The PDK used here is ASAP7 with modified .lib files: the timing, capacitance and power values were changed, while the .lef, .gds and wire RC files are unchanged. All results below are for the modified .lib, and differ from what the original PDK gives.

<file path="src/rtl/adc_serialiser_scheduler_if.sv">
// Request/serialiser bundle between the ADC channel decimators, the frame
// scheduler and the shared 16-bit serialiser.
interface adc_serialiser_scheduler_if #(
  parameter int N_CH = 4,
  parameter int CH_W = 3
);
  logic                 en;
  logic [N_CH-1:0]      ch_valid;
  logic [16*N_CH-1:0]   ch_data;
  logic [N_CH-1:0]      ch_ready;
  logic                 ser_trigger;
  logic [15:0]          ser_data;
  logic [CH_W-1:0]      frame_ch;
  logic                 busy;
  logic                 frame_done;

  // Requester side: decimators plus whatever controls the enable.
  modport master (
    output en, ch_valid, ch_data,
    input  ch_ready, ser_trigger, ser_data, frame_ch, busy, frame_done
  );

  // Scheduler side.
  modport slave (
    input  en, ch_valid, ch_data,
    output ch_ready, ser_trigger, ser_data, frame_ch, busy, frame_done
  );
endinterface

</file>
<file path="src/rtl/adc_serialiser_scheduler.sv">
// Round-robin scheduler sharing one pulse-triggered 16-bit serialiser between
// N_CH channel decimators, spacing triggers 17+GAP cycles apart.
module adc_serialiser_scheduler #(
  parameter int N_CH = 4,
  parameter int CH_W = 3,
  parameter int GAP  = 2
) (
  input  logic                         clk,
  input  logic                         rst_n,
  adc_serialiser_scheduler_if.slave    bus
);

  localparam logic [0:0] IDLE     = 1'b0;
  localparam logic [0:0] SEND     = 1'b1;
  localparam logic [4:0] LAST_CNT = 5'(15 + GAP);

  logic [0:0]       state;
  logic [4:0]       cnt;
  logic [CH_W-1:0]  ptr;
  logic [CH_W-1:0]  grant;
  logic [CH_W-1:0]  ptr_next;
  logic             found;
  logic [15:0]      grant_word;
  logic [N_CH-1:0]  grant_onehot;

  always_comb begin
    // NOTE: every variable gets a default first, so no path can infer a latch.
    grant        = ptr;
    found        = 1'b0;
    grant_word   = '0;
    grant_onehot = '0;
    // Requesters at or after the pointer win first; otherwise wrap from 0.
    for (int c = 0; c < N_CH; c++) begin
      if (!found && c >= int'(ptr) && bus.ch_valid[c]) begin
        found = 1'b1;
        grant = CH_W'(c);
      end
    end
    for (int c = 0; c < N_CH; c++) begin
      if (!found && bus.ch_valid[c]) begin
        found = 1'b1;
        grant = CH_W'(c);
      end
    end
    for (int c = 0; c < N_CH; c++) begin
      if (grant == CH_W'(c)) begin
        grant_word      = bus.ch_data[16*c +: 16];
        grant_onehot[c] = 1'b1;
      end
    end
    ptr_next = (grant == CH_W'(N_CH - 1)) ? '0 : grant + CH_W'(1);
  end

  always_ff @(posedge clk or negedge rst_n) begin
    // NOTE: sequential state uses non-blocking assignments so every register sees pre-edge values.
    if (!rst_n) begin
      state           <= IDLE;
      cnt             <= '0;
      ptr             <= '0;
      bus.ch_ready    <= '0;
      bus.ser_trigger <= 1'b0;
      bus.ser_data    <= '0;
      bus.frame_ch    <= '0;
      bus.busy        <= 1'b0;
      bus.frame_done  <= 1'b0;
    end else begin
      bus.ch_ready    <= '0;
      bus.ser_trigger <= 1'b0;
      bus.frame_done  <= 1'b0;
      case (state)
        IDLE: begin
          if (bus.en && found) begin
            bus.ser_data    <= grant_word;
            bus.ser_trigger <= 1'b1;
            bus.ch_ready    <= grant_onehot;
            bus.frame_ch    <= grant;
            bus.busy        <= 1'b1;
            ptr             <= ptr_next;
            cnt             <= '0;
            state           <= SEND;
          end
        end
        SEND: begin
          // Slot covers the 16 shift edges plus GAP idle cycles; en and
          // requests are deliberately ignored until it ends.
          if (cnt == LAST_CNT) begin
            state          <= IDLE;
            bus.busy       <= 1'b0;
            bus.frame_done <= 1'b1;
          end else begin
            cnt <= cnt + 5'd1;
          end
        end
        default: state <= IDLE;
      endcase
    end
  end

endmodule

</file>
<file path="src/flat_wrapper.sv">
// flat-port wrapper written by rule: the top's interface ports become plain ports
module adc_serialiser_scheduler_flat 
#(
  parameter int N_CH = 4,
  parameter int CH_W = 3,
  parameter int GAP  = 2
)
  (clk, rst_n, bus_en, bus_ch_valid, bus_ch_data, bus_ch_ready, bus_ser_trigger, bus_ser_data, bus_frame_ch, bus_busy, bus_frame_done);
  adc_serialiser_scheduler_if #(.N_CH(N_CH), .CH_W(CH_W)) bus_i ();
  input  logic clk;
  input  logic rst_n;
  input wire logic [$bits(bus_i.en)-1:0] bus_en;
  input wire logic [$bits(bus_i.ch_valid)-1:0] bus_ch_valid;
  input wire logic [$bits(bus_i.ch_data)-1:0] bus_ch_data;
  output wire logic [$bits(bus_i.ch_ready)-1:0] bus_ch_ready;
  output wire logic [$bits(bus_i.ser_trigger)-1:0] bus_ser_trigger;
  output wire logic [$bits(bus_i.ser_data)-1:0] bus_ser_data;
  output wire logic [$bits(bus_i.frame_ch)-1:0] bus_frame_ch;
  output wire logic [$bits(bus_i.busy)-1:0] bus_busy;
  output wire logic [$bits(bus_i.frame_done)-1:0] bus_frame_done;
  assign bus_i.en = bus_en;
  assign bus_i.ch_valid = bus_ch_valid;
  assign bus_i.ch_data = bus_ch_data;
  assign bus_ch_ready = bus_i.ch_ready;
  assign bus_ser_trigger = bus_i.ser_trigger;
  assign bus_ser_data = bus_i.ser_data;
  assign bus_frame_ch = bus_i.frame_ch;
  assign bus_busy = bus_i.busy;
  assign bus_frame_done = bus_i.frame_done;
  adc_serialiser_scheduler #(.N_CH(N_CH), .CH_W(CH_W), .GAP(GAP)) u_core (.clk(clk), .rst_n(rst_n), .bus(bus_i));
endmodule
</file>
<file path="config.mk">
export PLATFORM = asap7
export DESIGN_NAME = adc_serialiser_scheduler_flat
export DESIGN_NICKNAME = d
export VERILOG_FILES = /design/src/rtl/adc_serialiser_scheduler_if.sv /design/src/rtl/adc_serialiser_scheduler.sv /design/src/flat_wrapper.sv
export SDC_FILE = /design/constraint.sdc
export NUM_CORES = 1
export LEC_CHECK = 0
export BUFFER_PORTS_ARGS = -buffer_cell BUFx2_ASAP7_75t_R
export CAP_MARGIN = 30
export CORE_ASPECT_RATIO = 1.25
export CORE_MARGIN = 2.5
export CORE_UTILIZATION = 53
export CORNER = WC
export DETAILED_ROUTE_END_ITERATION = 12
export PLACE_DENSITY = 0.84
export SYNTH_ARGS = -nofsm -noshare
export SYNTH_HDL_FRONTEND = slang
export SYNTH_SLANG_ARGS = --single-unit
export WC_NLDM_LIB_FILES = /design/modified/asap7sc7p5t_AO_RVT_SS_nldm_211120.lib /design/modified/asap7sc7p5t_INVBUF_RVT_SS_nldm_220122.lib /design/modified/asap7sc7p5t_OA_RVT_SS_nldm_211120.lib /design/modified/asap7sc7p5t_SIMPLE_RVT_SS_nldm_211120.lib /design/modified/asap7sc7p5t_SEQ_RVT_SS_nldm_220123.lib
</file>
<file path="constraint.sdc">
# times in ps, capacitances in fF
create_clock -name clk -period 700 [get_ports clk]
set_input_delay 35 -clock clk [delete_from_list [all_inputs] [get_ports clk]]
set_output_delay 35 -clock clk [all_outputs]
set_load 0.5 [all_outputs]
</file>
<file path="asap7_excerpts/config.mk">
# Some lines of asap7/config.mk
# A value set with ?= is a default, which the design's own settings replace.
export DONT_USE_CELLS          = *x1p*_ASAP7* *xp*_ASAP7*
export DONT_USE_CELLS          += SDF* ICG*
export IO_PLACER_H             ?= M4
export IO_PLACER_V             ?= M5
export MIN_ROUTING_LAYER       ?= M2
export MIN_CLK_ROUTING_LAYER   ?= M4
export MAX_ROUTING_LAYER       ?= M7
</file>
<file path="asap7_excerpts/tech.lef">
# Some lines of asap7/lef/asap7_tech_1x_201209.lef
LAYER M1
  TYPE ROUTING ;
  DIRECTION VERTICAL ;
  PITCH 0.036 ;
  WIDTH 0.018 ;
END M1
LAYER M2
  TYPE ROUTING ;
  DIRECTION HORIZONTAL ;
  WIDTH 0.018 ;
  PITCH 0.045 0.036 ;
END M2
LAYER M3
  TYPE ROUTING ;
  DIRECTION VERTICAL ;
  PITCH 0.036 ;
  WIDTH 0.018 ;
END M3
LAYER M4
  TYPE ROUTING ;
  DIRECTION HORIZONTAL ;
  PITCH 0.048 ;
  WIDTH 0.024 ;
END M4
LAYER M5
  TYPE ROUTING ;
  DIRECTION VERTICAL ;
  PITCH 0.048 ;
  WIDTH 0.024 ;
END M5
LAYER M6
  TYPE ROUTING ;
  DIRECTION HORIZONTAL ;
  PITCH 0.064 ;
  WIDTH 0.032 ;
END M6
LAYER M7
  TYPE ROUTING ;
  DIRECTION VERTICAL ;
  PITCH 0.064 ;
  WIDTH 0.032 ;
  TYPE ROUTING ;
  DIRECTION VERTICAL ;
END M7
# Some lines of asap7/lef/asap7sc7p5t_28_R_1x_220121a.lef
SITE asap7sc7p5t
  CLASS CORE ;
  SIZE 0.054 BY 0.270 ;
END asap7sc7p5t
</file>
<file path="asap7_excerpts/setRC.tcl">
# Some lines of asap7/setRC.tcl
# Resistance in kohm and capacitance in fF, per um of wire. Final timing uses extracted values instead.
set_layer_rc -layer M2 -resistance 4.62311E-02 -capacitance 1.84542E-01
set_layer_rc -layer M3 -resistance 3.63251E-02 -capacitance 1.53955E-01
set_layer_rc -layer M4 -resistance 2.03083E-02 -capacitance 1.89434E-01
set_layer_rc -layer M5 -resistance 1.93005E-02 -capacitance 1.71593E-01
set_layer_rc -layer M6 -resistance 1.18619E-02 -capacitance 1.76146E-01
set_layer_rc -layer M7 -resistance 1.25311E-02 -capacitance 1.47030E-01
set_wire_rc -signal -resistance 3.23151E-02 -capacitance 1.73323E-01
set_wire_rc -clock -resistance 5.13971E-02 -capacitance 1.44549E-01
</file>
<file path="asap7_excerpts/modified/cells.lib">
/* Modified .lib (not the original ASAP7 values) */
/* Excerpt of the modified library that the flow read. Cells: for some kinds of gate, the type with
   the most instances after synthesis (run 1). Some cells of the worst setup path after layout (run
   1) are included. Some of that path's arcs have their delay table, with only the index points near
   the path's slews and loads. Of an arc's conditions, only those that set its delay on the path are
   kept. The other tables are samples, cut to their first index points. All files have the units and
   conditions of the first. Everything else is left out. */
/* /design/modified/asap7sc7p5t_AO_RVT_SS_nldm_211120.lib (modified) */
library (asap7sc7p5t_AO_RVT_SS_nldm_211120) {
  delay_model : table_lookup;
  capacitive_load_unit (1,ff);
  leakage_power_unit : "1pW";
  time_unit : "1ps";
  voltage_unit : "1V";
  input_threshold_pct_fall : 50;
  input_threshold_pct_rise : 50;
  nom_voltage : 0.63;
  output_threshold_pct_fall : 50;
  output_threshold_pct_rise : 50;
  slew_lower_threshold_pct_fall : 10;
  slew_lower_threshold_pct_rise : 10;
  slew_upper_threshold_pct_fall : 90;
  slew_upper_threshold_pct_rise : 90;
  lu_table_template (delay_template_7x7_x1) {
    variable_1 : input_net_transition;
    variable_2 : total_output_net_capacitance;
  }
  cell (AO21x1_ASAP7_75t_R) {
    area : 0.08748;
    leakage_power () {
      value : 670.139;
    }
    pin (Y) {
      direction : output;
      function : "(A1 * A2) + (B)";
      max_capacitance : 46.08;
    }
    pin (A1) {
      direction : input;
      capacitance : 0.591682;
    }
    pin (A2) {
      direction : input;
      capacitance : 0.60749;
    }
    pin (B) {
      direction : input;
      capacitance : 0.608512;
    }
  }
  cell (AO221x1_ASAP7_75t_R) {
    area : 0.1458;
    pin (Y) {
      direction : output;
      function : "(A1 * A2) + (B1 * B2) + (C)";
      max_capacitance : 46.08;
      timing () {
        related_pin : "B1";
        timing_sense : positive_unate;
        timing_type : combinational;
        when : "(A1 * !A2 * B2 * !C)";
        cell_rise (delay_template_7x7_x1) {
          index_1 ("20, 40");
          index_2 ("5.76, 11.52, 23.04");
          values ( \
            "78.9198, 118.895, 198.452", \
            "86.1275, 126.127, 205.704" \
          );
        }
      }
    }
    pin (A1) {
      direction : input;
      capacitance : 0.502728;
    }
    pin (A2) {
      direction : input;
      capacitance : 0.465368;
    }
    pin (B1) {
      direction : input;
      capacitance : 0.556204;
    }
    pin (B2) {
      direction : input;
      capacitance : 0.51872;
    }
    pin (C) {
      direction : input;
      capacitance : 0.515079;
    }
  }
  cell (AOI21x1_ASAP7_75t_R) {
    area : 0.11664;
    pin (Y) {
      direction : output;
      function : "(!A1 * !B) + (!A2 * !B)";
      max_capacitance : 23.04;
      timing () {
        related_pin : "B";
        timing_sense : negative_unate;
        timing_type : combinational;
        when : "(A1 * !A2)";
        cell_rise (delay_template_7x7_x1) {
          index_1 ("20, 40, 80");
          index_2 ("1.44, 2.88");
          values ( \
            "26.1253, 36.1869", \
            "32.7857, 42.969", \
            "41.7917, 55.2907" \
          );
        }
      }
    }
    pin (A1) {
      direction : input;
      capacitance : 1.18387;
    }
    pin (A2) {
      direction : input;
      capacitance : 1.01815;
    }
    pin (B) {
      direction : input;
      capacitance : 1.2263;
    }
  }
}
/* /design/modified/asap7sc7p5t_INVBUF_RVT_SS_nldm_220122.lib (modified) */
library (asap7sc7p5t_INVBUF_RVT_SS_nldm_211120) {
  lu_table_template (delay_template_7x7_x1) {
    variable_1 : input_net_transition;
    variable_2 : total_output_net_capacitance;
  }
  cell (BUFx2_ASAP7_75t_R) {
    area : 0.0729;
    leakage_power () {
      value : 1338.99;
    }
    pin (Y) {
      direction : output;
      function : "A";
      max_capacitance : 92.16;
      timing () {
        related_pin : "A";
        timing_sense : positive_unate;
        timing_type : combinational;
        cell_rise (delay_template_7x7_x1) {
          index_1 ("5, 10, 20");
          index_2 ("1.44, 2.88, 5.76");
          values ( \
            "41.7361, 50.7952, 67.3148", \
            "44.9802, 54.0798, 70.4294", \
            "51.1239, 60.1414, 76.6762" \
          );
        }
      }
    }
    pin (A) {
      direction : input;
      capacitance : 0.541955;
    }
  }
  cell (INVx1_ASAP7_75t_R) {
    area : 0.04374;
    leakage_power () {
      value : 551.583;
    }
    pin (Y) {
      direction : output;
      function : "!A";
      max_capacitance : 46.08;
      timing () {
        related_pin : "A";
        timing_sense : negative_unate;
        timing_type : combinational;
        cell_rise (delay_template_7x7_x1) {
          index_1 ("5, 10");
          index_2 ("0.72, 1.44, 2.88");
          values ( \
            "9.24051, 13.5997, 22.2072", \
            "10.8861, 15.2753, 23.8927" \
          );
        }
      }
    }
    pin (A) {
      direction : input;
      capacitance : 0.596129;
    }
  }
}
/* /design/modified/asap7sc7p5t_OA_RVT_SS_nldm_211120.lib (modified) */
library (asap7sc7p5t_OA_RVT_SS_nldm_211120) {
  lu_table_template (delay_template_7x7_x1) {
    variable_1 : input_net_transition;
    variable_2 : total_output_net_capacitance;
  }
  power_lut_template (power_template_7x7_x1) {
    variable_1 : input_transition_time;
    variable_2 : total_output_net_capacitance;
  }
  cell (OA211x2_ASAP7_75t_R) {
    area : 0.11664;
    pin (Y) {
      direction : output;
      function : "(A1 * B * C) + (A2 * B * C)";
      max_capacitance : 92.16;
      timing () {
        related_pin : "C";
        timing_sense : positive_unate;
        timing_type : combinational;
        when : "(A1 * A2 * B)";
        cell_fall (delay_template_7x7_x1) {
          index_1 ("80, 160");
          index_2 ("1.44, 2.88");
          values ( \
            "81.081, 87.1353", \
            "106.985, 113.517" \
          );
        }
      }
    }
    pin (A1) {
      direction : input;
      capacitance : 0.520396;
    }
    pin (A2) {
      direction : input;
      capacitance : 0.553613;
    }
    pin (B) {
      direction : input;
      capacitance : 0.419683;
    }
    pin (C) {
      direction : input;
      capacitance : 0.431429;
    }
  }
  cell (OA21x2_ASAP7_75t_R) {
    area : 0.10206;
    leakage_power () {
      value : 1172.97;
    }
    pin (Y) {
      direction : output;
      function : "(A1 * B) + (A2 * B)";
      max_capacitance : 92.16;
      internal_power () {
        related_pin : "B";
        when : "(!A1 * A2)";
        rise_power (power_template_7x7_x1) {
          index_1 ("5, 10");
          index_2 ("1.44, 2.88, 5.76");
          values ( \
            "0.0922282, 0.0962797, 0.100054", \
            "0.0909378, 0.0948465, 0.0986863" \
          );
        }
      }
    }
    pin (A1) {
      direction : input;
      capacitance : 0.589956;
    }
    pin (A2) {
      direction : input;
      capacitance : 0.624363;
    }
    pin (B) {
      direction : input;
      capacitance : 0.611349;
    }
  }
}
/* /design/modified/asap7sc7p5t_SIMPLE_RVT_SS_nldm_211120.lib (modified) */
library (asap7sc7p5t_SIMPLE_RVT_SS_nldm_211120) {
  lu_table_template (delay_template_7x7_x1) {
    variable_1 : input_net_transition;
    variable_2 : total_output_net_capacitance;
  }
  power_lut_template (power_template_7x7_x1) {
    variable_1 : input_transition_time;
    variable_2 : total_output_net_capacitance;
  }
  cell (AND3x1_ASAP7_75t_R) {
    area : 0.08748;
    leakage_power () {
      value : 648.354;
    }
    pin (Y) {
      direction : output;
      function : "(A * B * C)";
      max_capacitance : 46.08;
      internal_power () {
        related_pin : "C";
        rise_power (power_template_7x7_x1) {
          index_1 ("5, 10, 20");
          index_2 ("0.72, 1.44");
          values ( \
            "0.0961175, 0.0996893", \
            "0.0938236, 0.0973161", \
            "0.0906284, 0.0938997" \
          );
        }
      }
    }
    pin (A) {
      direction : input;
      capacitance : 0.696808;
    }
    pin (B) {
      direction : input;
      capacitance : 0.649139;
    }
    pin (C) {
      direction : input;
      capacitance : 0.648136;
    }
  }
  cell (AND4x1_ASAP7_75t_R) {
    area : 0.10206;
    pin (Y) {
      direction : output;
      function : "(A * B * C * D)";
      max_capacitance : 46.08;
      timing () {
        related_pin : "D";
        timing_sense : positive_unate;
        timing_type : combinational;
        cell_rise (delay_template_7x7_x1) {
          index_1 ("20, 40, 80");
          index_2 ("0.72, 1.44");
          values ( \
            "56.178, 64.0653", \
            "60.247, 68.0927", \
            "66.7786, 74.8927" \
          );
        }
      }
    }
    pin (A) {
      direction : input;
      capacitance : 0.702387;
    }
    pin (B) {
      direction : input;
      capacitance : 0.648895;
    }
    pin (C) {
      direction : input;
      capacitance : 0.644282;
    }
    pin (D) {
      direction : input;
      capacitance : 0.668631;
    }
  }
  cell (NAND2x1_ASAP7_75t_R) {
    area : 0.08748;
    leakage_power () {
      value : 540.547;
    }
    pin (Y) {
      direction : output;
      function : "(!A) + (!B)";
      max_capacitance : 46.08;
      timing () {
        related_pin : "A";
        timing_sense : negative_unate;
        timing_type : combinational;
        cell_rise (delay_template_7x7_x1) {
          index_1 ("5, 10, 20");
          index_2 ("0.72, 1.44");
          values ( \
            "17.8135, 23.4619", \
            "19.7702, 25.4671", \
            "23.9802, 29.6425" \
          );
        }
      }
    }
    pin (A) {
      direction : input;
      capacitance : 1.05438;
    }
    pin (B) {
      direction : input;
      capacitance : 1.05387;
    }
  }
  cell (NOR2x1_ASAP7_75t_R) {
    area : 0.08748;
    leakage_power () {
      value : 770.942;
    }
    pin (Y) {
      direction : output;
      function : "(!A * !B)";
      max_capacitance : 46.08;
      timing () {
        related_pin : "A";
        timing_sense : negative_unate;
        timing_type : combinational;
        cell_rise (delay_template_7x7_x1) {
          index_1 ("5, 10");
          index_2 ("0.72, 1.44, 2.88");
          values ( \
            "18.407, 24.5451, 36.6874", \
            "20.5614, 26.745, 38.9372" \
          );
        }
      }
    }
    pin (A) {
      direction : input;
      capacitance : 0.959009;
    }
    pin (B) {
      direction : input;
      capacitance : 0.974767;
    }
  }
  cell (OR2x2_ASAP7_75t_R) {
    area : 0.08748;
    pin (Y) {
      direction : output;
      function : "(A) + (B)";
      max_capacitance : 92.16;
      timing () {
        related_pin : "B";
        timing_sense : positive_unate;
        timing_type : combinational;
        cell_rise (delay_template_7x7_x1) {
          index_1 ("80, 160, 320");
          index_2 ("1.44, 2.88");
          values ( \
            "63.8477, 71.1685", \
            "83.3654, 91.0804", \
            "110.614, 119.334" \
          );
        }
      }
    }
    pin (A) {
      direction : input;
      capacitance : 0.525068;
    }
    pin (B) {
      direction : input;
      capacitance : 0.540371;
    }
  }
  cell (OR3x1_ASAP7_75t_R) {
    area : 0.08748;
    leakage_power () {
      value : 709.027;
    }
    pin (Y) {
      direction : output;
      function : "(A) + (B) + (C)";
      max_capacitance : 46.08;
    }
    pin (A) {
      direction : input;
      capacitance : 0.609589;
    }
    pin (B) {
      direction : input;
      capacitance : 0.567102;
    }
    pin (C) {
      direction : input;
      capacitance : 0.567681;
    }
  }
  cell (TIEHIx1_ASAP7_75t_R) {
    area : 0.04374;
    leakage_power () {
      value : 0.54169;
    }
    pin (H) {
      direction : output;
      function : "1";
    }
  }
  cell (XNOR2x2_ASAP7_75t_R) {
    area : 0.16038;
    leakage_power () {
      value : 1410.38;
    }
    pin (Y) {
      direction : output;
      function : "(A * B) + (!A * !B)";
      max_capacitance : 92.16;
      timing () {
        related_pin : "A";
        timing_sense : positive_unate;
        timing_type : combinational;
        when : "B";
        cell_rise (delay_template_7x7_x1) {
          index_1 ("5, 10, 20");
          index_2 ("1.44, 2.88");
          values ( \
            "51.5614, 61.0771", \
            "53.7013, 63.2203", \
            "57.9187, 67.4203" \
          );
        }
      }
    }
    pin (A) {
      direction : input;
      capacitance : 1.00143;
    }
    pin (B) {
      direction : input;
      capacitance : 0.953258;
    }
  }
}
/* /design/modified/asap7sc7p5t_SEQ_RVT_SS_nldm_220123.lib (modified) */
library (asap7sc7p5t_SEQ_RVT_SS_nldm_220123) {
  lu_table_template (delay_template_7x7) {
    variable_1 : input_net_transition;
    variable_2 : total_output_net_capacitance;
  }
  power_lut_template (passive_power_template_7x1) {
    variable_1 : input_transition_time;
  }
  cell (DFFASRHQNx1_ASAP7_75t_R) {
    area : 0.37908;
    leakage_power () {
      value : 2522.77;
    }
    pin (QN) {
      direction : output;
      function : "IQN";
      max_capacitance : 46.08;
      timing () {
        related_pin : "CLK";
        timing_sense : non_unate;
        timing_type : rising_edge;
        cell_fall (delay_template_7x7) {
          index_1 ("80, 160");
          index_2 ("5.76, 11.52");
          values ( \
            "192.338, 234.876", \
            "212.7, 255.264" \
          );
        }
      }
    }
    pin (CLK) {
      direction : input;
      capacitance : 0.516439;
      internal_power () {
        when : "(!D * !RESETN * !SETN * !QN)";
        rise_power (passive_power_template_7x1) {
          index_1 ("5, 10");
          values ( \
            "0.178305, 0.176985" \
          );
        }
      }
    }
    pin (D) {
      direction : input;
      capacitance : 0.628095;
    }
    pin (RESETN) {
      direction : input;
      capacitance : 0.83779;
    }
    pin (SETN) {
      direction : input;
      capacitance : 1.22143;
    }
    ff (IQN,IQNN) {
      clear : "!SETN";
      clocked_on : "CLK";
      next_state : "!D";
      preset : "!RESETN";
    }
  }
}
</file>
Results with the modified .lib:
# Word-level counts from Yosys, hierarchy flattened
# Cells that the tools add are included.
dict set report totals {
  register_bits 35
  input_bits 71
  output_inout_bits 26
  elab_cells 85
}
dict set report op_classes {
  add_sub_neg 2
  magnitude_cmp 4
  n_eq_ne 7
  mux 39
  n_bitwise 1
  n_reduce_logical 23
}
# op n
set op_table {}
lappend op_table {{$mux 16} 4}
lappend op_table {{$mux 3} 9}
lappend op_table {{$mux 1} 19}
lappend op_table {{$logic_and 1x1->1} 12}
lappend op_table {{$mux 5} 2}
lappend op_table {{$pmux 5 s2} 1}
lappend op_table {{$mux 4} 2}
lappend op_table {{$logic_not 1->1} 7}
lappend op_table {{$eq 3x2->1 const B} 2}
lappend op_table {{$ge 1x3->1 const A} 2}
lappend op_table {{$ge 2x3->1 const A} 2}
lappend op_table {{$reduce_and 2->1} 3}
lappend op_table {{$add 5x1->5 const B} 1}
lappend op_table {{$eq 5x5->1 const B} 1}
lappend op_table {{$ne 2x2->1 const B} 2}
lappend op_table {{$pmux 1 s2} 2}
lappend op_table {{$add 3x1->3 const B} 1}
lappend op_table {{$eq 3x1->1 const B} 1}
lappend op_table {{$logic_not 3->1} 1}
lappend op_table {{$ne 2x1->1 const B} 1}
lappend op_table {{$not 1->1} 1}

# Logic depth before layout (Yosys ltp)
# Gate-level depths: netlist (run 1).
dict set report logic_depth {
  ltp_word 32
  ltp_mapped 9
  mapped_depth_nobuf 6
}

# Worst setup path before layout (run 1)
# OpenSTA, ideal clock, no wires.
dict set report synth_path {
  path_kind {register to register}
  start {register u_core.ptr[2]}
  end {register u_core.bus.ser_data[10] (netlist name)}
  setup_ps 46.3
  arrival_time_ps 596.3
  required_ps 653.7
  slack_ps 57.4
  path_stages_with_launch 9
  n_path_buf 3
  period_less_slack_ps 642.6
  cell_sequence {DFFASRHQNx1 BUFx6f OR3x1 BUFx3 OR3x1 OAI21x1 BUFx4f OA21x2 OA31x2}
}
dict set report synth_via {
  elab_chain_len 32
  word_cells_on_any_way 48
  classes_between {order compare: 4; eq/ne: 3; mux: 20; reduce/logical: 21}
}
# item line
set synth_lines {}
lappend synth_lines {{from (decl)} adc_serialiser_scheduler.sv:19} ;# logic [CH_W-1:0] ptr;
lappend synth_lines {{from (signal assigned)} adc_serialiser_scheduler.sv:78} ;# ptr <= ptr_next;
lappend synth_lines {{$ge 1x3->1} adc_serialiser_scheduler.sv:34} ;# if (!found && c >= int'(ptr) && bus.ch_valid[c]) begin
lappend synth_lines {{$logic_and 1x1->1} adc_serialiser_scheduler.sv:34}
lappend synth_lines {{$mux 1} adc_serialiser_scheduler.sv:34}
lappend synth_lines {{$logic_not 1->1} adc_serialiser_scheduler.sv:34}
lappend synth_lines {{$logic_and 1x1->1 (2 in series)} adc_serialiser_scheduler.sv:34}
lappend synth_lines {{$mux 1} adc_serialiser_scheduler.sv:34}
lappend synth_lines {{$logic_not 1->1} adc_serialiser_scheduler.sv:34}
lappend synth_lines {{$logic_and 1x1->1 (2 in series)} adc_serialiser_scheduler.sv:34}
lappend synth_lines {{[11 not listed]} -}
lappend synth_lines {{$logic_not 1->1} adc_serialiser_scheduler.sv:40} ;# if (!found && bus.ch_valid[c]) begin
lappend synth_lines {{$logic_and 1x1->1} adc_serialiser_scheduler.sv:40}
lappend synth_lines {{$mux 1} adc_serialiser_scheduler.sv:40}
lappend synth_lines {{$logic_not 1->1} adc_serialiser_scheduler.sv:40}
lappend synth_lines {{$logic_and 1x1->1} adc_serialiser_scheduler.sv:40}
lappend synth_lines {{$mux 3} adc_serialiser_scheduler.sv:40}
lappend synth_lines {{$logic_not 3->1} adc_serialiser_scheduler.sv:46} ;# if (grant == CH_W'(c)) begin
lappend synth_lines {{$mux 16 (4 in series)} adc_serialiser_scheduler.sv:46}
# Several ways; a longest one is shown, not always the timed one.
# A chain may end at the register's enable or synchronous reset.

# Final worst setup path (run 1)
dict set report layout_path {
  start {register u_core.ptr[1]}
  end {register u_core.bus.ch_ready[0] (netlist name)}
}
dict set report layout_via {
  elab_chain_len 31
  word_cells_on_any_way 43
  classes_between {order compare: 4; mux: 19; reduce/logical: 20}
}
# item line
set layout_lines {}
lappend layout_lines {{$ge 1x3->1} adc_serialiser_scheduler.sv:34}
lappend layout_lines {{$logic_and 1x1->1} adc_serialiser_scheduler.sv:34}
lappend layout_lines {{$mux 1} adc_serialiser_scheduler.sv:34}
lappend layout_lines {{$logic_not 1->1} adc_serialiser_scheduler.sv:34}
lappend layout_lines {{$logic_and 1x1->1 (2 in series)} adc_serialiser_scheduler.sv:34}
lappend layout_lines {{$mux 1} adc_serialiser_scheduler.sv:34}
lappend layout_lines {{$logic_not 1->1} adc_serialiser_scheduler.sv:34}
lappend layout_lines {{$logic_and 1x1->1 (2 in series)} adc_serialiser_scheduler.sv:34}
lappend layout_lines {{[13 not listed]} -}
lappend layout_lines {{$mux 1} adc_serialiser_scheduler.sv:40}
lappend layout_lines {{$logic_not 1->1} adc_serialiser_scheduler.sv:40}
lappend layout_lines {{$logic_and 1x1->1} adc_serialiser_scheduler.sv:40}
lappend layout_lines {{$mux 3} adc_serialiser_scheduler.sv:40}
lappend layout_lines {{$logic_not 3->1} adc_serialiser_scheduler.sv:46}
lappend layout_lines {{$mux 1} adc_serialiser_scheduler.sv:46}
lappend layout_lines {{$mux 4 (*)} adc_serialiser_scheduler.sv:72} ;# if (bus.en && found) begin
lappend layout_lines {{$mux 4 (*)} adc_serialiser_scheduler.sv:70} ;# case (state)
# Every way passes the cells marked *; elsewhere a longest branch is shown, timed or not.

# Cells and area after synthesis (run 1), for the excerpt's cell types
# cell_type n area_um2
set synth_cell_usage {}
lappend synth_cell_usage {OA21x2 54 5.511}
lappend synth_cell_usage {AND3x1 36 3.149}
lappend synth_cell_usage {INVx1 36 1.575}
lappend synth_cell_usage {DFFASRHQNx1 35 13.268}
lappend synth_cell_usage {NAND2x1 25 2.187}
lappend synth_cell_usage {BUFx2 10 0.729}
lappend synth_cell_usage {AO21x1 7 0.612}
lappend synth_cell_usage {OR3x1 6 0.525}
lappend synth_cell_usage {OR2x2 5 0.437}
lappend synth_cell_usage {OA211x2 2 0.233}
lappend synth_cell_usage {AND4x1 2 0.204}
lappend synth_cell_usage {NOR2x1 2 0.175}
lappend synth_cell_usage {XNOR2x2 1 0.160}
lappend synth_cell_usage {AO221x1 1 0.146}
lappend synth_cell_usage {AOI21x1 1 0.117}
lappend synth_cell_usage {TIEHIx1 1 0.044}
lappend synth_cell_usage {{types not in the excerpt (15)} 73 10.643}
lappend synth_cell_usage {{all cells} 297 39.716}

# Worst setup path after layout (run 1), arc by arc
# With extracted wires. A load is pins plus wire; the timer also models wire resistance, so a delay can differ from the table's value at that load.
dict set report layout_launch {
  path_kind {register to register}
  launch_clock_arrival_ps 152.8
}
# cell_type pins edges wire_delay_in_ps input_slew_ps fanout load_cap_fF arc_delay_ps out_arrival_ps
set layout_arcs {}
lappend layout_arcs {DFFASRHQNx1 {CLK -> QN} {rise -> fall} 0.0 110.4 9 7.99 215.7 368.5}
lappend layout_arcs {OA211x2 {C -> Y} {fall -> fall} 1.1 146.2 2 1.98 104.9 474.5}
lappend layout_arcs {AOI21x1 {B -> Y} {fall -> rise} 0.1 29.8 2 1.54 30.1 504.7}
lappend layout_arcs {AO221x1 {B1 -> Y} {rise -> rise} 0.1 38.3 17 13.55 137.4 642.2}
lappend layout_arcs {OR2x2 {B -> Y} {rise -> rise} 0.7 227.1 2 1.91 97.4 740.3}
lappend layout_arcs {AND4x1 {D -> Y} {rise -> rise} 0.1 36.5 1 0.72 59.6 800.0}
dict set report layout_capture {
  arrival_time_ps 800.0
  required_ps 819.2
  slack_ps 19.2
}

Results with the modified .lib:
==> impl_metrics.toml, run 1 <==
[timing]
setup-tns-final_ps = 0
finalSetupViolCount = 0
slew_viol_final = 0
timing.hold.ws_ps = 7.32
tightest_slew_ps = 235
rsz0062_at_grt = "no"
finalHoldViolations = 0
slew_headroom_pct = 26.6
worst_slack_ps = 19.2
max_freq_mhz = 1470
fin_skew_ps = 14.5
timing.final.crit_period_ps = 681
finalCritPeriodShare_pct = 97.3

[final_layout]
register_area_um2 = 13.3
mostFrequentLayoutCell = "BUFx2"
postLayoutCellArea_um2 = 54.6
area_growth_pct = 37.6
multiInputGateArea_um2 = 22.1
final_cell_mix = "179 x BUFx2, 54 x OA21x2, 36 x INVx1, 36 x AND3x1"
drive_gt1_share_pct = 59.6
fill_cells = 355
nets = 567
antenna_cells = 0
postLayoutCoreUtil_pct = 75.4

[critical_path]
critPathMaxFanout = 17
crit_arrival_ps = 800
crit_required_ps = 819
path_cells = "OA211x2, AOI21x1, AO221x1, OR2x2, AND4x1"
path_class = "reg -> reg"
reg2reg_depth = 5
end_kind = "flop"
critPathSlowestCell = "DFFASRHQNx1"
max_stage_delay_ps = 216
startpoint_type = "flop"

[die]
die_area_um2 = 187
core_area_um2 = 72.5
rows = 35
die_w_um = 12.7
io_pins = 97
start_util_pct = 54.8
die_height_um = 14.7

[yosys]
yosys.area_share.simple_pct = 25.6
synth.distinct_cells = 31
synth_xor_area_share_pct = 0.404
ys_ff_latch = 35
synthCells = 297
ys_seq_area_share_pct = 33.4
synth_compound_area_share_pct = 29.7
synth_fa_ha_area_share_pct = 0
yosysWarnings = 1
synth_flop_cell = "DFFASRHQNx1"
async_reset_ff_share_pct = 100
postSynthAreaPerCell_um2 = 0.134
syn_area_um2 = 39.7
synth_comb_area_leader = "compound AO/OA/AOI/OAI gates"

[route]
dr_total_vias = 3478
drt-initial-drc-count = 102
route.detailed.drc = 0
wl_per_cell_um = 1.98
drt-pass1-iter-count = 4
via_per_inst = 6.13
drtAntennaViolNets = 0
drt_wl_total_um = 1130

[run]
cap_viol_max_count = 0

[power_and_ir_drop]
p_leak_nw = 336
intPower_mw = 0.158
vdd_drop_max_uv = 1590
p_sw_share_pct = 44.3
pwr-share-seq_pct = 26.9
power_density_nw_per_um2 = 5210
p_comb_share_pct = 63.2
p_switching_mw = 0.126
clockPowerShare_pct = 9.9

[placement]
dpl-instance-area_um2 = 48.2
place.gp.congestion = 0.554
dp_hpwl_um = 814
portBuffers = 96
pre_cts_slack_ps = 40.2

[grt]
grt_pass1_vias = 3352
grt_pass1_wl_um = 1720
gr-usage-all-layers_pct = 7.16
grt_max_degree = 25
overflow = 0

[clocking]
clk_pin_slew_ps = 110
clkSinkCount = 35
cts_htree_levels = 2
clk_path_buf_depth = 2
root_buffer = "BUFx2"
cts_tree = "done"
cts_inserted_buffers = 5
clk_latency_ps = 153

[status]
status = "finished, final reports clean"

[min_path]
hp-class = "in -> reg"
hold-path-cell-count = 3
per-layer routing:
layer / up-vias / wire length (um) / part of all wire, % / GRT usage [%]
M7: - / 0 / 0 / 0
M6: 0 / 0 / 0 / 0
M5: 0 / 72 / 6.4 / 3.46
M4: 54 / 137 / 12 / 2.90
M3: 258 / 553 / 49 / 15.0
M2: 1800 / 362 / 32 / 13.5
M1: 1366 / - / - / -
worst max-delay path: cells and delay by family (launching register included):
family / cells / cell delay, ps
flip-flops: 1 / 216
AND/OR/NAND/NOR: 2 / 157
AO/OA/AOI/OAI: 3 / 272
final cells by class:
| cell class | count | area share (%) |
|---|---|---|
| Tie cell | 35 | 2.80 |
| Tap cell | 70 | 3.74 |
| Inverter | 36 | 2.88 |
| Timing Repair Buffer | 181 | 24.6 |
| Multi-Input combinational cell | 202 | 40.5 |
| Clock inverter | 3 | 0.507 |
| Clock buffer | 5 | 0.667 |
| Sequential cell | 35 | 24.3 |
state kept, by name, summed over array words and instances (netlist names):
| name | count |
|---|---|
| u_core.bus.busy | 1 |
| u_core.bus.ch_ready | 4 |
| u_core.bus.frame_ch | 3 |
| u_core.bus.frame_done | 1 |
| u_core.bus.ser_data | 16 |
| u_core.bus.ser_trigger | 1 |
| u_core.cnt | 5 |
| u_core.ptr | 3 |
| u_core.state | 1 |
kinds of logic (layout without fill, tap and decap cells):
family | Yosys count | after routing
flip-flops | 35 | 35
AO/OA/AOI/OAI | 94 | 94
buffers and inverters | 59 | 225
XOR/XNOR | 1 | 1
other | 1 | 35
AND/OR/NAND/NOR | 107 | 107
synth_stat cells (all sizes together), types with 2 or more instances:
cell type | instances | area (um^2)
AND2 | 27 | 2.95
OR2 | 6 | 0.612
OA31 | 16 | 3.50
AO21 | 7 | 0.612
AND4 | 2 | 0.204
DFFASRHQN | 35 | 13.3
OR3 | 6 | 0.525
AOI22 | 3 | 0.437
NAND2 | 25 | 2.19
AND3 | 36 | 3.15
OA211 | 2 | 0.233
OA21 | 54 | 5.51
BUF | 23 | 2.68
OAI21 | 8 | 0.933
NOR2 | 2 | 0.175
INV | 36 | 1.57
metrics by stage:
stage	power (mW)	cells
final	0.285	567
after global routing	0.297	567
after CTS	0.285	559
after detailed placement	0.250	481
after global placement	0.248	481
after floorplan	0.227	331
power by group through the flow:
stage	logic [mW]	clock network, mW	registers [mW]
3_3_place_gp	0.171	0	0.0770
2_1_floorplan	0.153	0	0.0736
5_1_grt	0.189	0.0302	0.0781
3_5_place_dp	0.173	0	0.0773
4_1_cts	0.180	0.0287	0.0766
6_report	0.180	0.0282	0.0767
final timing paths:
kind | from | to | slack, ps
worst max register to register | u_core.ptr[1] | u_core.bus.ch_ready[0] | 19
worst min-delay path | bus_ch_valid[2] | u_core.bus.ch_ready[2] | 7
min in group asynchronous | rst_n | u_core.bus.ser_data[14] | 42
max in group asynchronous | rst_n | u_core.bus.ser_data[1] | 573
worst max-delay path | u_core.ptr[1] | u_core.bus.ch_ready[0] | 19
worst min register to register | u_core.bus.busy | u_core.bus.busy | 107
timing repair:
action                                 4_1_cts  5_1_grt
setup buffers                                0        2
endpoints found under the hold margin       49        6
hold buffers                                70        6
setup endpoints to repair                    0        1
No activity file was read; power rests on OpenSTA's default activity.
==> inputs of run 2 (changes only) <==
--- a/config.mk
+++ b/config.mk
@@ -9,10 +9,10 @@
 export CAP_MARGIN = 30
 export CORE_ASPECT_RATIO = 1.25
 export CORE_MARGIN = 2.5
-export CORE_UTILIZATION = 53
+export CORE_UTILIZATION = 48
 export CORNER = WC
 export DETAILED_ROUTE_END_ITERATION = 12
-export PLACE_DENSITY = 0.84
+export PLACE_DENSITY = 0.81
 export SYNTH_ARGS = -nofsm -noshare
 export SYNTH_HDL_FRONTEND = slang
 export SYNTH_SLANG_ARGS = --single-unit
==> constraint.sdc (replaced) <==
# times in ps, capacitances in fF
create_clock -name clk -period 570 [get_ports clk]
set_input_delay 28.5 -clock clk [delete_from_list [all_inputs] [get_ports clk]]
set_output_delay 28.5 -clock clk [all_outputs]
set_load 0.5 [all_outputs]
Results with the modified .lib:
==> run 2 against run 1 <==
  * Combinational power is 38% higher
  * Via count is 12% higher
  * Die area is 6.5% higher
  * Count of clock-buffer cells in the layout stayed put
  * Clock skew is 2.1 ps higher
  * Cell count is 8.3% higher
  * Largest cell class unchanged
  * Flip-flop and latch count stayed put
  * Sequential power is 21% higher
  * The run now ends with negative setup slack unresolved
==> impl_metrics.toml, run 2 (same netlist as run 1, synthesis figures left out) <==
[status]
status = "complete, but fails checks"
violations = "negative setup slack"

[clocking]
cts_tree = "done"
clkSinkCount = 35
clk_latency_ps = 154
clk_pin_slew_ps = 113
clk_path_buf_depth = 2
root_buffer = "BUFx2"
cts_inserted_buffers = 5
cts_htree_levels = 2

[grt]
grt_max_degree = 24
grt_pass1_wl_um = 1900
grt_pass1_vias = 3582
gr-usage-all-layers_pct = 7.33
overflow = 0

[critical_path]
critPathSlowestCell = "DFFASRHQNx1"
critPathMaxFanout = 8
rr_endpoint = "u_core.bus.ser_data[11]"
max_stage_delay_ps = 194
path_class = "reg -> reg"
reg2reg_depth = 7
cp_common_cell = "OA21x2"
path_cells = "BUFx6f, AND2x4, AOI22x1, OA21x2, AND3x1, OA21x2, OA31x2"
crit_arrival_ps = 753
r2r-start = "u_core.ptr[2]"
end_kind = "flop"
r2r_slack_ps = -59
crit_required_ps = 694
startpoint_type = "flop"

[power_and_ir_drop]
clockPowerShare_pct = 9.2
vdd_drop_max_uv = 2110
power_density_nw_per_um2 = 6390
pwr-share-seq_pct = 24.7
p_leak_nw = 381
finalPower_mw = 0.375
intPower_mw = 0.209
p_comb_share_pct = 66.1
p_sw_share_pct = 44.0
p_switching_mw = 0.165

[timing]
finalHoldViolations = 0
tightest_slew_ps = 147
worst_slack_ps = -59.0
rsz0062_at_grt = "yes"
timing.final.crit_period_ps = 629
finalCritPeriodShare_pct = 110
fin_skew_ps = 16.6
finalSetupViolCount = 23
max_freq_mhz = 1590
setup-tns-final_ps = -921
slew_headroom_pct = 53.9
slew_viol_final = 0

[route]
route.detailed.drc = 0
drt_wl_total_um = 1310
dr_total_vias = 3895
drt-pass1-iter-count = 4
drtAntennaViolNets = 0
via_per_inst = 6.34
wl_per_cell_um = 2.13
drt-initial-drc-count = 121

[final_layout]
largest-register = "u_core.bus.ser_data"
area_growth_pct = 47.7
nets = 612
reg_top3 = "u_core.bus.ser_data x16, u_core.cnt x5, u_core.bus.ch_ready x4"
antenna_cells = 0
drive_gt1_share_pct = 62.7
final_cell_mix = "212 x BUFx2, 56 x OA21x2, 36 x INVx1, 36 x AND3x1"
largest_register_ffs = 16
mostFrequentLayoutCell = "BUFx2"

[min_path]
hold-path-cell-count = 5
hp-class = "in -> reg"
min_from = "bus_ch_data[14]"
holdPathEnd = "u_core.bus.ser_data[14]"

[die]
die_height_um = 15.2
die_w_um = 13.1
die_area_um2 = 199
io_pins = 97
start_util_pct = 50.8
core_area_um2 = 78.2
rows = 36

[placement]
portBuffers = 96
place.gp.congestion = 0.564
dp_hpwl_um = 833

[run]
cap_viol_max_count = 0
run 2: changes by cell type in the layout (fill, tap and decap cells not counted), sizes merged:
| cell | delta |
|---|---|
| OAI21 | +1 |
| BUF | +41 |
| OA21 | +2 |
| OA211 | +1 |
run 2: worst max path at each step:
stage | slack, ps | from | endpoint | cells past startpoint
3_3_place_gp | -46 | u_core.ptr[2] | u_core.bus.ser_data[2] | 7
3_5_place_dp | -47 | u_core.ptr[2] | u_core.bus.ser_data[2] | 7
6_report | -59 | u_core.ptr[2] | u_core.bus.ser_data[11] | 7
4_1_cts | -46 | u_core.ptr[2] | u_core.bus.ser_data[8] | 7
5_1_grt | -73 | u_core.ptr[2] | u_core.bus.ser_data[11] | 7
2_1_floorplan | -59 | u_core.ptr[2] | u_core.bus.ser_data[11] | 8
run 2: through the flow:
step                cells  utilization, %  hold slack [ps]  setup slack [ps]  area (um^2)
CTS                   595            73.1           0.0803             -45.8         57.2
global placement      495            63.3             77.3             -46.3         49.5
floorplan             331               -            -8.22             -58.7         41.5
global route          614            75.0            -2.87             -73.4         58.7
detailed placement    495            63.3             78.1             -47.3         49.5
finish                614            75.0             6.33             -59.0         58.7
run 2: routing by layer:
metal  GRT usage [%]  vias to the layer above  routed length [um]
M1                 -                     1465                   -
M2              13.9                     2044                 396
M3              15.1                      324                 647
M4              3.00                       62                 175
M5              3.70                        0                  86
M6                 0                        0                   0
M7                 0                        -                   0
run 2: layout make-up:
cell class	count	area, um^2
repair buffers	222	16.9
clock inverters	3	0.277
multi-input cells	206	22.7
flip-flops and latches	35	13.3
fillers	315	19.6
clock buffers	5	0.365
well taps	72	2.10
inverters	36	1.57
tie cells	35	1.53
run 2: power groups by stage:
stage	combinational [mW]	clock (mW)	sequential, mW
floorplan	0.193	0	0.0904
global placement	0.221	0	0.0926
detailed placement	0.224	0	0.0931
CTS	0.239	0.0351	0.0922
global route	0.259	0.0367	0.0942
finish	0.248	0.0346	0.0926
run 2: timing repair:
action | 4_1_cts | 5_1_grt
hold buffers | 86 | 18
setup buffers | 2 | 1
pin swaps | 14 | 7
cloned | 4 | 0
hold endpoints to repair | 44 | 11
setup endpoints to repair | 23 | 24
run 2: critical path, delay by kind of cell (launching register included):
family | cells | cell delay, ps
AND/OR/NAND/NOR | 2 | 103
buffers and inverters | 1 | 92
flip-flops | 1 | 194
AO/OA/AOI/OAI | 4 | 209
==> inputs of run 3 (changes only) <==
--- a/config.mk
+++ b/config.mk
@@ -9,10 +9,11 @@
 export CAP_MARGIN = 30
 export CORE_ASPECT_RATIO = 1.25
 export CORE_MARGIN = 2.5
-export CORE_UTILIZATION = 48
+export CORE_UTILIZATION = 49
 export CORNER = WC
+export CTS_BUF_LIST = BUFx4_ASAP7_75t_R BUFx8_ASAP7_75t_R
 export DETAILED_ROUTE_END_ITERATION = 12
-export PLACE_DENSITY = 0.81
+export PLACE_DENSITY = 0.82
 export SYNTH_ARGS = -nofsm -noshare
 export SYNTH_HDL_FRONTEND = slang
 export SYNTH_SLANG_ARGS = --single-unit
Results with the modified .lib:
==> run 3 against run 2 <==
  * The flow still finishes with violations (negative setup slack)
  * Critical path depth is the same
  * Die area shrank 1.3%
  * Highest routed layer unchanged
  * Critical endpoint is now u_core.bus.ser_data[14]
  * Fmax grew 3.3%
  * Flip-flop and latch count is the same
==> impl_metrics.toml, run 3 (same netlist as run 1, synthesis figures left out) <==
[status]
status = "complete, but fails checks"
violations = "negative setup slack"

[final_layout]
final_cell_mix = "174 x BUFx2, 56 x OA21x2, 36 x INVx1, 36 x AND3x1"
nets = 579
largest_register_ffs = 16
area_growth_pct = 42.2
largest-register = "u_core.bus.ser_data"
reg_top3 = "u_core.bus.ser_data x16, u_core.cnt x5, u_core.bus.ch_ready x4"
mostFrequentLayoutCell = "BUFx2"
fill_cells = 376
antenna_cells = 0
drive_gt1_share_pct = 60.3

[clocking]
clkSinkCount = 35
clk_path_buf_depth = 2
root_buffer = "BUFx4"
cts_inserted_buffers = 5
clk_latency_ps = 149
clk_pin_slew_ps = 62
cts_tree = "done"
cts_htree_levels = 2

[route]
wl_per_cell_um = 2.04
via_per_inst = 6.24
route.detailed.drc = 0
drt-pass1-iter-count = 3
dr_total_vias = 3623
drt_wl_total_um = 1190
drtAntennaViolNets = 0
drt-initial-drc-count = 100

[placement]
dp_hpwl_um = 835
pre_cts_slack_ps = -61.1
portBuffers = 96
place.gp.congestion = 0.561

[grt]
overflow = 0
gr-usage-all-layers_pct = 7.14
grt_pass1_vias = 3427
grt_max_degree = 29
grt_pass1_wl_um = 1800

[die]
die_area_um2 = 197
io_pins = 97
start_util_pct = 51.1
die_w_um = 13.1
die_height_um = 15.1
rows = 36
core_area_um2 = 77.7

[timing]
slew_viol_final = 0
finalCritPeriodShare_pct = 107
rsz0062_at_grt = "yes"
worst_slack_ps = -38.9
timing.final.crit_period_ps = 609
slew_headroom_pct = 57.9
fin_skew_ps = 8.34
finalHoldViolations = 0
tightest_slew_ps = 135
finalSetupViolCount = 22
max_freq_mhz = 1640

[critical_path]
cp_num_cells = 7
crit_required_ps = 690
startpoint = "u_core.ptr[2]"
end_kind = "flop"
critPathMaxFanout = 10
crit_family = "flip-flops"
path_class = "reg -> reg"
cp_common_cell = "OR3x1"
reg2reg_depth = 7
max_stage_delay_ps = 163
path_cells = "BUFx3, OR3x1, OR3x1, OAI21x1, BUFx6f, OA21x2, OA31x2"
crit_buf_inv = 2
crit_arrival_ps = 729
startpoint_type = "flop"
critPathSlowestCell = "DFFASRHQNx1"
r2r-start = "u_core.ptr[2]"

[min_path]
min_from = "bus_en"
hp-class = "in -> reg"
hold-path-cell-count = 4

[power_and_ir_drop]
p_leak_nw = 363
power_density_nw_per_um2 = 6660
vdd_drop_max_uv = 1820
finalPower_mw = 0.376

[run]
cap_viol_max_count = 0
[run 3: cell types whose count changed in the layout (fill, tap and decap cells not counted), sizes merged]
cell / change
BUF: -32
INV: -1
[run 3: through the flow]
stage / TNS [ps] / utilization, % / std cells / area (um^2) / hold WS [ps]
floorplan: -978 / - / 331 / 41.5 / -8.22
global placement: -846 / 63.7 / 495 / 49.5 / 89.2
detailed placement: -1060 / 63.7 / 495 / 49.5 / 90.6
CTS: -619 / 72.4 / 579 / 56.2 / 2.68
global route: -1063 / 72.7 / 581 / 56.5 / 3.43
finish: -701 / 72.7 / 581 / 56.5 / 4.72
[run 3: timing repair]
| item | CTS | global route |
|---|---|---|
| cloned | 3 | 1 |
| hold buffers | 68 | 0 |
| hold endpoints to repair | 48 | 0 |
| endpoints found under the setup margin | 22 | 23 |
| pin swaps | 5 | 5 |
| setup buffers | 5 | 1 |
[run 3: final cells by class]
type	instances	area, um^2	area share, %
flip-flops and latches	35	13.3	23.5
inverters	36	1.57	2.79
tie cells	35	1.53	2.71
multi-input cells	206	22.8	40.3
clock inverters	2	0.175	0.310
repair buffers	189	14.5	25.6
well taps	72	2.10	3.72
clock buffers	6	0.612	1.08
[run 3: path summary, 6_finish.rpt]
path | endpoint | slack (ps)
max | u_core.bus.ser_data[14] | -39
min | u_core.cnt[4] | 5
max reg2reg | u_core.bus.ser_data[14] | -39
min reg2reg | u_core.bus.busy | 107
max in group asynchronous | u_core.cnt[4] | 476
min in group asynchronous | u_core.bus.frame_ch[0] | 20
[run 3: worst register-to-register path, delay by kind of cell (launching register included)]
| family | cells | stage delay (ps) |
|---|---|---|
| buffers and inverters | 2 | 157 |
| AOI/OAI and AO/OA | 3 | 109 |
| and+or+nand+nor | 2 | 151 |
| DFF | 1 | 163 |
[run 3: per-layer routing]
layer | routed length (um) | vias to the layer above | GRT usage, %
M1 | - | 1399 | -
M3 | 562 | 302 | 13.8
M7 | 0 | - | 0
M4 | 165 | 55 | 2.78
M2 | 380 | 1867 | 14.7
M6 | 0 | 0 | 0
M5 | 79 | 0 | 3.62
[run 3: power breakdown]
| group | internal [mW] | switching (mW) | total, mW |
|---|---|---|---|
| sequential | 0.0717 | 0.0202 | 0.0919 |
| clock | 0.0186 | 0.0230 | 0.0416 |
| combinational | 0.125 | 0.117 | 0.242 |
| total | 0.215 | 0.161 | 0.376 |
